[src/rtl/spi_arbiter.sv]
// spi_arbiter: round-robin sequencer sharing one spi_master among NUM_REQ requesters.
// Define SPI_ARB_TIMEOUT_EN to add a WAIT-state watchdog that completes a stalled transfer with err.
module spi_arbiter #(
    parameter int NUM_REQ        = 4,
    parameter int ID_W           = $clog2(NUM_REQ),
    parameter int TIMEOUT_CYCLES = 1024
) (
    input  logic                 clk,
    input  logic                 rst,
    input  logic [NUM_REQ-1:0]   req,
    input  logic [8*NUM_REQ-1:0] req_tx_data,
    output logic [NUM_REQ-1:0]   ack,
    output logic [7:0]           rx_data,
    output logic                 err,
    output logic                 busy,
    output logic [ID_W-1:0]      grant_id,
    output logic [NUM_REQ-1:0]   slave_sel,
    output logic                 spi_start,
    output logic [7:0]           spi_tx_data,
    input  logic [7:0]           spi_rx_data,
    input  logic                 spi_done
);

    typedef enum logic [1:0] {IDLE, START, WAIT, DONE} state_t;

    state_t          state;
    logic [ID_W-1:0] ptr;
    logic [ID_W-1:0] winner;
    logic            any_req;
    logic [7:0]      tx_byte [NUM_REQ];

    if (NUM_REQ < 2 || NUM_REQ > 8 || TIMEOUT_CYCLES < 2) begin : g_param_check
        $error("spi_arbiter: NUM_REQ must be 2..8 and TIMEOUT_CYCLES at least 2");
    end

    // Rotating priority: first asserted request at or after ptr wins.
    always_comb begin
        logic [ID_W-1:0] idx;
        // NOTE: every always_comb output gets a default first so no latch is inferred.
        idx     = '0;
        winner  = '0;
        any_req = 1'b0;
        for (int i = 0; i < NUM_REQ; i++) begin
            tx_byte[i] = req_tx_data[8*i +: 8];
            idx        = ID_W'((int'(ptr) + i) % NUM_REQ);
            if (!any_req && req[idx]) begin
                winner  = idx;
                any_req = 1'b1;
            end
        end
    end

    assign busy = (state != IDLE);

`ifdef SPI_ARB_TIMEOUT_EN
    localparam int WD_W = $clog2(TIMEOUT_CYCLES + 1);
    logic [WD_W-1:0] watchdog;
`else
    assign err = 1'b0;
`endif

    always_ff @(posedge clk or posedge rst) begin
        if (rst) begin
            state       <= IDLE;
            ptr         <= '0;
            ack         <= '0;
            rx_data     <= '0;
            grant_id    <= '0;
            slave_sel   <= '0;
            spi_start   <= 1'b0;
            spi_tx_data <= '0;
`ifdef SPI_ARB_TIMEOUT_EN
            err         <= 1'b0;
            watchdog    <= '0;
`endif
        end else begin
            // NOTE: state registers use non-blocking assignments so every branch sees pre-edge values.
            case (state)
                IDLE: begin
                    if (any_req) begin
                        grant_id    <= winner;
                        spi_tx_data <= tx_byte[winner];
                        slave_sel   <= NUM_REQ'(1) << winner;
                        spi_start   <= 1'b1;
                        state       <= START;
                    end
                end
                START: begin
                    spi_start <= 1'b0;
                    state     <= WAIT;
`ifdef SPI_ARB_TIMEOUT_EN
                    watchdog  <= '0;
`endif
                end
                WAIT: begin
                    if (spi_done) begin
                        rx_data <= spi_rx_data;
                        ack     <= NUM_REQ'(1) << grant_id;
                        state   <= DONE;
                    end
`ifdef SPI_ARB_TIMEOUT_EN
                    // Watchdog value j is seen in the j-th WAIT cycle, so expiry lands TIMEOUT_CYCLES after entry.
                    else if (watchdog == WD_W'(TIMEOUT_CYCLES - 1)) begin
                        rx_data <= 8'h00;
                        ack     <= NUM_REQ'(1) << grant_id;
                        err     <= 1'b1;
                        state   <= DONE;
                    end else begin
                        watchdog <= watchdog + 1'b1;
                    end
`endif
                end
                DONE: begin
                    ack       <= '0;
                    slave_sel <= '0;
                    ptr       <= (grant_id == ID_W'(NUM_REQ - 1)) ? '0 : grant_id + 1'b1;
                    state     <= IDLE;
`ifdef SPI_ARB_TIMEOUT_EN
                    err       <= 1'b0;
`endif
                end
                default: state <= IDLE;
            endcase
        end
    end

endmodule
[config.mk]
export PLATFORM = ihp-sg13g2
export DESIGN_NAME = spi_arbiter
export DESIGN_NICKNAME = d
export VERILOG_FILES = /design/src/rtl/spi_arbiter.sv
export SDC_FILE = /design/constraint.sdc
export NUM_CORES = 1
export LEC_CHECK = 0
export BUFFER_PORTS_ARGS = -buffer_cell sg13g2_buf_2
export CORE_MARGIN = 18
export CORE_UTILIZATION = 49
export CTS_CLUSTER_DIAMETER = 30
export CTS_CLUSTER_SIZE = 5
export DETAILED_ROUTE_END_ITERATION = 8
export PLACE_DENSITY = 0.81
export SYNTH_ARGS = -nofsm -noshare
export SYNTH_HDL_FRONTEND = slang
export SYNTH_SLANG_ARGS = --single-unit
export TNS_END_PERCENT = 30
[constraint.sdc]
create_clock -name clk -period 1.4 [get_ports clk]
set_input_delay 0.14 -clock clk [delete_from_list [all_inputs] [get_ports clk]]
set_output_delay 0.14 -clock clk [all_outputs]
set_load 0.01 [all_outputs]
### Yosys cells after proc, flatten, opt, wreduce, memory -nomap -nowiden

Cells that the tools add are included.

* bits in registers: 31
* bits in latches: 0
* RAM bits: 0
* ROM bits: 0
* bits of input ports: 47
* logic and storage cells: 72
* memories: 0

* $add $sub $neg: 4
* multiply operators: 0
* div/mod/pow operators: 0
* order comparisons: 5
* equality and inequality tests: 6
* shifts and indexed selects: 2
* muxes and demuxes: 29
* bitwise gates (word level): 1
* reduce and logical (&&, ||, !) cells: 17

Operators with widths (number)
* $bmux W8 S2: 1
* $mux W8: 2
* $pmux W4 S2: 2
* $mux W2: 7
* $lt A2 B3 Y1 const B: 4
* $reduce_and A2 Y1: 6
* $mux W1: 9
* $bmux W1 S2: 4
* $mux W4: 2
* $pmux W2 S4: 1
* $reduce_bool A2 Y1: 4
* $shl A1 B2 Y4 const A: 2
* $eq A2 B2 Y1 const B: 3
* $add A2 B1 Y2 const B: 2
* $add A2 B2 Y2 const B: 2
* $ne A2 B2 Y1 const B: 2
* $ge A3 B3 Y1 const B: 1
* $logic_and A1 B1 Y1: 3
* $logic_not A1 Y1: 3
* $not A2 Y3: 1
* $eq A2 B1 Y1 const B: 1
* $logic_not A2 Y1: 1
* $pmux W1 S2: 1

### Depth between registers and ports, before layout

* depth after elaboration: 16
* mapped depth: 7

### Worst setup path after synthesis

Ideal clock, no wire load.

* path kind: reg-to-reg
* start: register ptr[1]
* end: register spi_tx_data[0]
* arrival time: 0.836 ns
* required time: 1.262 ns
* slack: 0.426 ns
* cell stages (with the launch flop): 7
* clock period less this slack: 0.974 ns
* cell sequence: dfrbpq_1 > mux2_1 > nand2_2 > buf_2 > and2_1 > a22oi_1 > a221oi_1

* longest elaborated chain between the ends: 16
* elaborated cells on any way between the ends: 30
* those cells by class: add/sub: 3; mux: 19; bitwise: 1; reduce/logical: 7

Ends and longest elaborated chain
* start, declared: line 27 `logic [ID_W-1:0] ptr;`
* start signal, assigned: line 116 `ptr <= (grant_id == ID_W'(NUM_REQ - 1)) ? '0 : grant_id + 1'b1;`
* parallel branches: the longest is 16 deep, another holds $add A2 B1 Y2
* end signal, assigned: line 82 `spi_tx_data <= tx_byte[winner];`
* end, declared: line 19 `output logic [7:0] spi_tx_data,`

Parallel ways; which one is timed is not known. The select of a mux whose other input is x is not followed.
A chain may end at the register's enable or synchronous reset.

### Worst setup path after layout

* start: register ptr[1]
* end: register spi_tx_data[1]

Same word-level chain as after synthesis.

==> out/results.md <==
* finished, final reports clean — outcome
* 0 — antenna cell count
* 0 — post-CTS setup buffer count
* 0 — Resize count post-CTS
* 0.257 ns — Worst Tran Pin Value
* 76 — # IOs
* 13000 um^2 — die area
* 51.0% — top cell type's share of synthesized area
* 0 — DRC viols
* 304 — number of fill cells in the layout
* 65.6% — final core area utilization
* 173 — Synth Instances
* 220 — Synthesized Nets
* flip-flop — Critical Path End Type
* done — CTS tree
* 18.1% — complex-gate fraction of the synthesized area
* 833 MHz — achievable frequency
* 35.7% — share of layout cells above drive strength 1
* 970 nW/um^2 — areal power density over the cells
* dfrbpq_1 — library cell with the largest summed area after synthesis
* 0 — number of setup violations in the final report
* 0 — Slew Limit Fails
* flip-flop to flip-flop — critical path type
* flip-flop — nature of the critical path startpoint
* 2980 um^2 — Mapped Area
* simple AND/OR/NAND/NOR gates — combinational family with the most area after synthesis
* 0.21 ns — clock latency reported for the late side of the worst-skew pair
* 0 — max-cap viol count
* 0.25 ns — largest stage delay on the critical path
* 0 — total overflow reported by the global router
* 0.589 — gpl congestion
* 0.00427 ns — largest clock skew in the final design
* 5840 um^2 — area of the placeable core
* 10200 um — global-route wire length before repair
* 114 um — Die Ht
* 24.8 um — detailed-route wire length per cell
* 0 — residual antenna-violating net count after detailed routing
* 28.6% — Layout area overhead
* 5 — biggest fanout along the worst timing path
* 89.7% — tightest slew margin relative to the limit
* nand2_2, a221oi_1, or2_1, nor2_2, buf_1, a221oi_1 — crit path cell chain
* 7.27% — global-route usage over all layers
* 314 — Nets
* primary input to flip-flop — class of the tightest hold or removal check
* 1559 — DR vias
* false — RSZ-0062 raised after global routing
* dfrbpq_1 (51%), a22oi_1 (7.6%), and2_1 (5.8%) — ranking of synthesized cells by area
* 31 — number of synthesized register bits
* 5.86 — Via density
* 0.975% — parity-gate share of the synthesized area counting xor and xnor cells
* 20 — Site Rows
* 51.0% — fraction of the yosys area taken by sequential cells
* 5520 um — dpl hpwl
* a221oi_1 — cell mode on critical path
* 0 — hold violation total from the final report
* 85.7% — period utilisation layout
* 1.47 ns — Crit path required time
* 9 — pin count of the biggest net entering global routing
* 114 um — Horiz. Die Dim
* 29 — Unique masters post-synth
* 74 — count of input and output buffers
* 1 — number of warnings printed during yosys synthesis
* 17.2 um^2 — Post-Synthesis Mean Instance Area
* 31 — # clock sinks
* 0.04 ns — clock slew seen by the registers of the worst setup and hold paths
* 51.0% — initial core utilization
* 1.27 ns — critical path data arrival time
* buf_4 — Clk Tree Root Cell
* 74 — number of violations reported at the end of detailed-routing iteration 0
* 4 — DRT Pass-1 Iters
* 1652 — vias in the first global route
* 0 — number of hold-repair buffers added at the cts stage
* 3 — Max H-tree Level
* 19.8% — post-synthesis share of cell area spent on and, or, nand and nor gates
* 0 — number of antenna violations at the first check in global routing
* 0 — tapcells inserted
* 0 — pins over their fanout limit
* 1.20 ns — post-route minimum period
* a221oi_1 — worst-path cell with the longest stage delay
* 0 ns — Post-Route Setup TNS
* 2 — Bufs on Longest Clock Path
* 6600 um — WL final
* 6.79 mV — peak supply drop
* 5.48% — share of cell area taken by muxes after synthesis
* 149 nW — total leakage power
* 9 — number of buffers created by CTS
-- routing by layer --
metal	track usage (%)	routed length, um	share of wire (%)	vias up
Metal1	-	-	-	829
Metal2	16.6	3360	51	722
Metal3	12.8	3190	48	8
Metal4	0	49	0.74	0
Metal5	0	0	0	-
-- registers in the layout, summed over array words and instances (netlist names) --
signal	count
spi_tx_data	8
ptr	2
state	2
ack	4
slave_sel	4
grant_id	2
rx_data	8
spi_start	1
-- cell families after synthesis --
| group | after synthesis |
|---|---|
| mux | 9 |
| buf+inv | 16 |
| simple gates | 66 |
| xor+xnor | 2 |
| other cells | 1 |
| flops | 31 |
| compound gates | 48 |
-- Yosys cell counts --
cell      instances
inv_1             7
xor2_1            2
a221oi_1          9
mux2_1            9
nor2_1           17
buf_2             5
or2_1             2
buf_1             2
inv_4             1
dfrbpq_1         31
a22oi_1          21
nand2_2           2
o21ai_1          12
and2_1           19
tielo             1
nor4_1            1
nor2_2            4
and3_1            2
nand2b_2          1
buf_8             1
nor4_2            1
nand2b_1          1
nand3_1           2
nand2_1          12
a21oi_1           2
a21o_2            1
nor2b_1           1
a21o_1            3
or4_1             1
-- where the power goes --
| part | total [mW] | internal [mW] | switching, mW |
|---|---|---|---|
| combinational | 1.33 | 0.632 | 0.696 |
| sequential | 1.96 | 1.77 | 0.187 |
| clock | 0.428 | 0.236 | 0.192 |
-- metrics by stage --
step           instance area [um^2]  std cells  setup WS (ns)  power [mW]  hold slack, ns
6_report                       3830        266          0.200        3.72           0.116
5_1_grt                        3830        266         0.0858        3.95          0.0983
4_1_cts                        3830        266          0.224        3.74           0.107
3_5_place_dp                   3690        256          0.192        3.30           0.289
3_3_place_gp                   3690        256          0.270        3.27           0.288
2_1_floorplan                  2980        173          0.426        2.78           0.269
-- worst max-delay path: cells and delay by family, from the launching register on --
family / cells / cell delay (ns)
buffers and inverters: 1 / 0.12
AOI/OAI and AO/OA: 2 / 0.40
and+or+nand+nor: 3 / 0.31
DFF: 1 / 0.22
-- path summary, 6_finish.rpt --
path                           startpoint             end  slack [ns]  depth (start not counted)
min                        spi_rx_data[6]      rx_data[6]        0.12                          2
min reg2reg                        ack[3]          ack[3]        0.30                          2
min in group asynchronous             rst      rx_data[7]        0.24                          2
max in group asynchronous             rst          ptr[0]        0.79                          4
max reg2reg                        ptr[1]  spi_tx_data[1]        0.20                          6
max                                ptr[1]  spi_tx_data[1]        0.20                          6
-- area by class of cell --
type	count	area [um^2]	share of cell area, %
Timing Repair Buffer	91	798	20.8
Clock buffer	9	131	3.41
Sequential cell	31	1520	39.6
Clock inverter	1	5.44	0.142
Tie cell	1	7.26	0.189
Inverter	8	49.0	1.28
Multi-Input combinational cell	125	1320	34.5
-- cells in the final DEF, fill, tap and decap left out --
cell type  netlist  layout
nor2_2           4       4
nand2_1         12      12
nand2_2          2       2
a221oi_1         9       9
buf_2            5      76
inv_4            1       1
and2_1          19      19
nor4_2           1       1
a21oi_1          2       2
buf_1            2      15
buf_4            0       9
nor4_1           1       1
o21ai_1         12      12
tielo            1       1
or4_1            1       1
a21o_1           3       3
inv_1            7       8
a21o_2           1       1
nor2b_1          1       1
nor2_1          17      17
or2_1            2       2
nand2b_1         1       1
nand2b_2         1       1
dfrbpq_1        31      31
xor2_1           2       2
and3_1           2       2
mux2_1           9       9
a22oi_1         21      21
nand3_1          2       2
No activity file was read; power rests on OpenSTA's default activity.
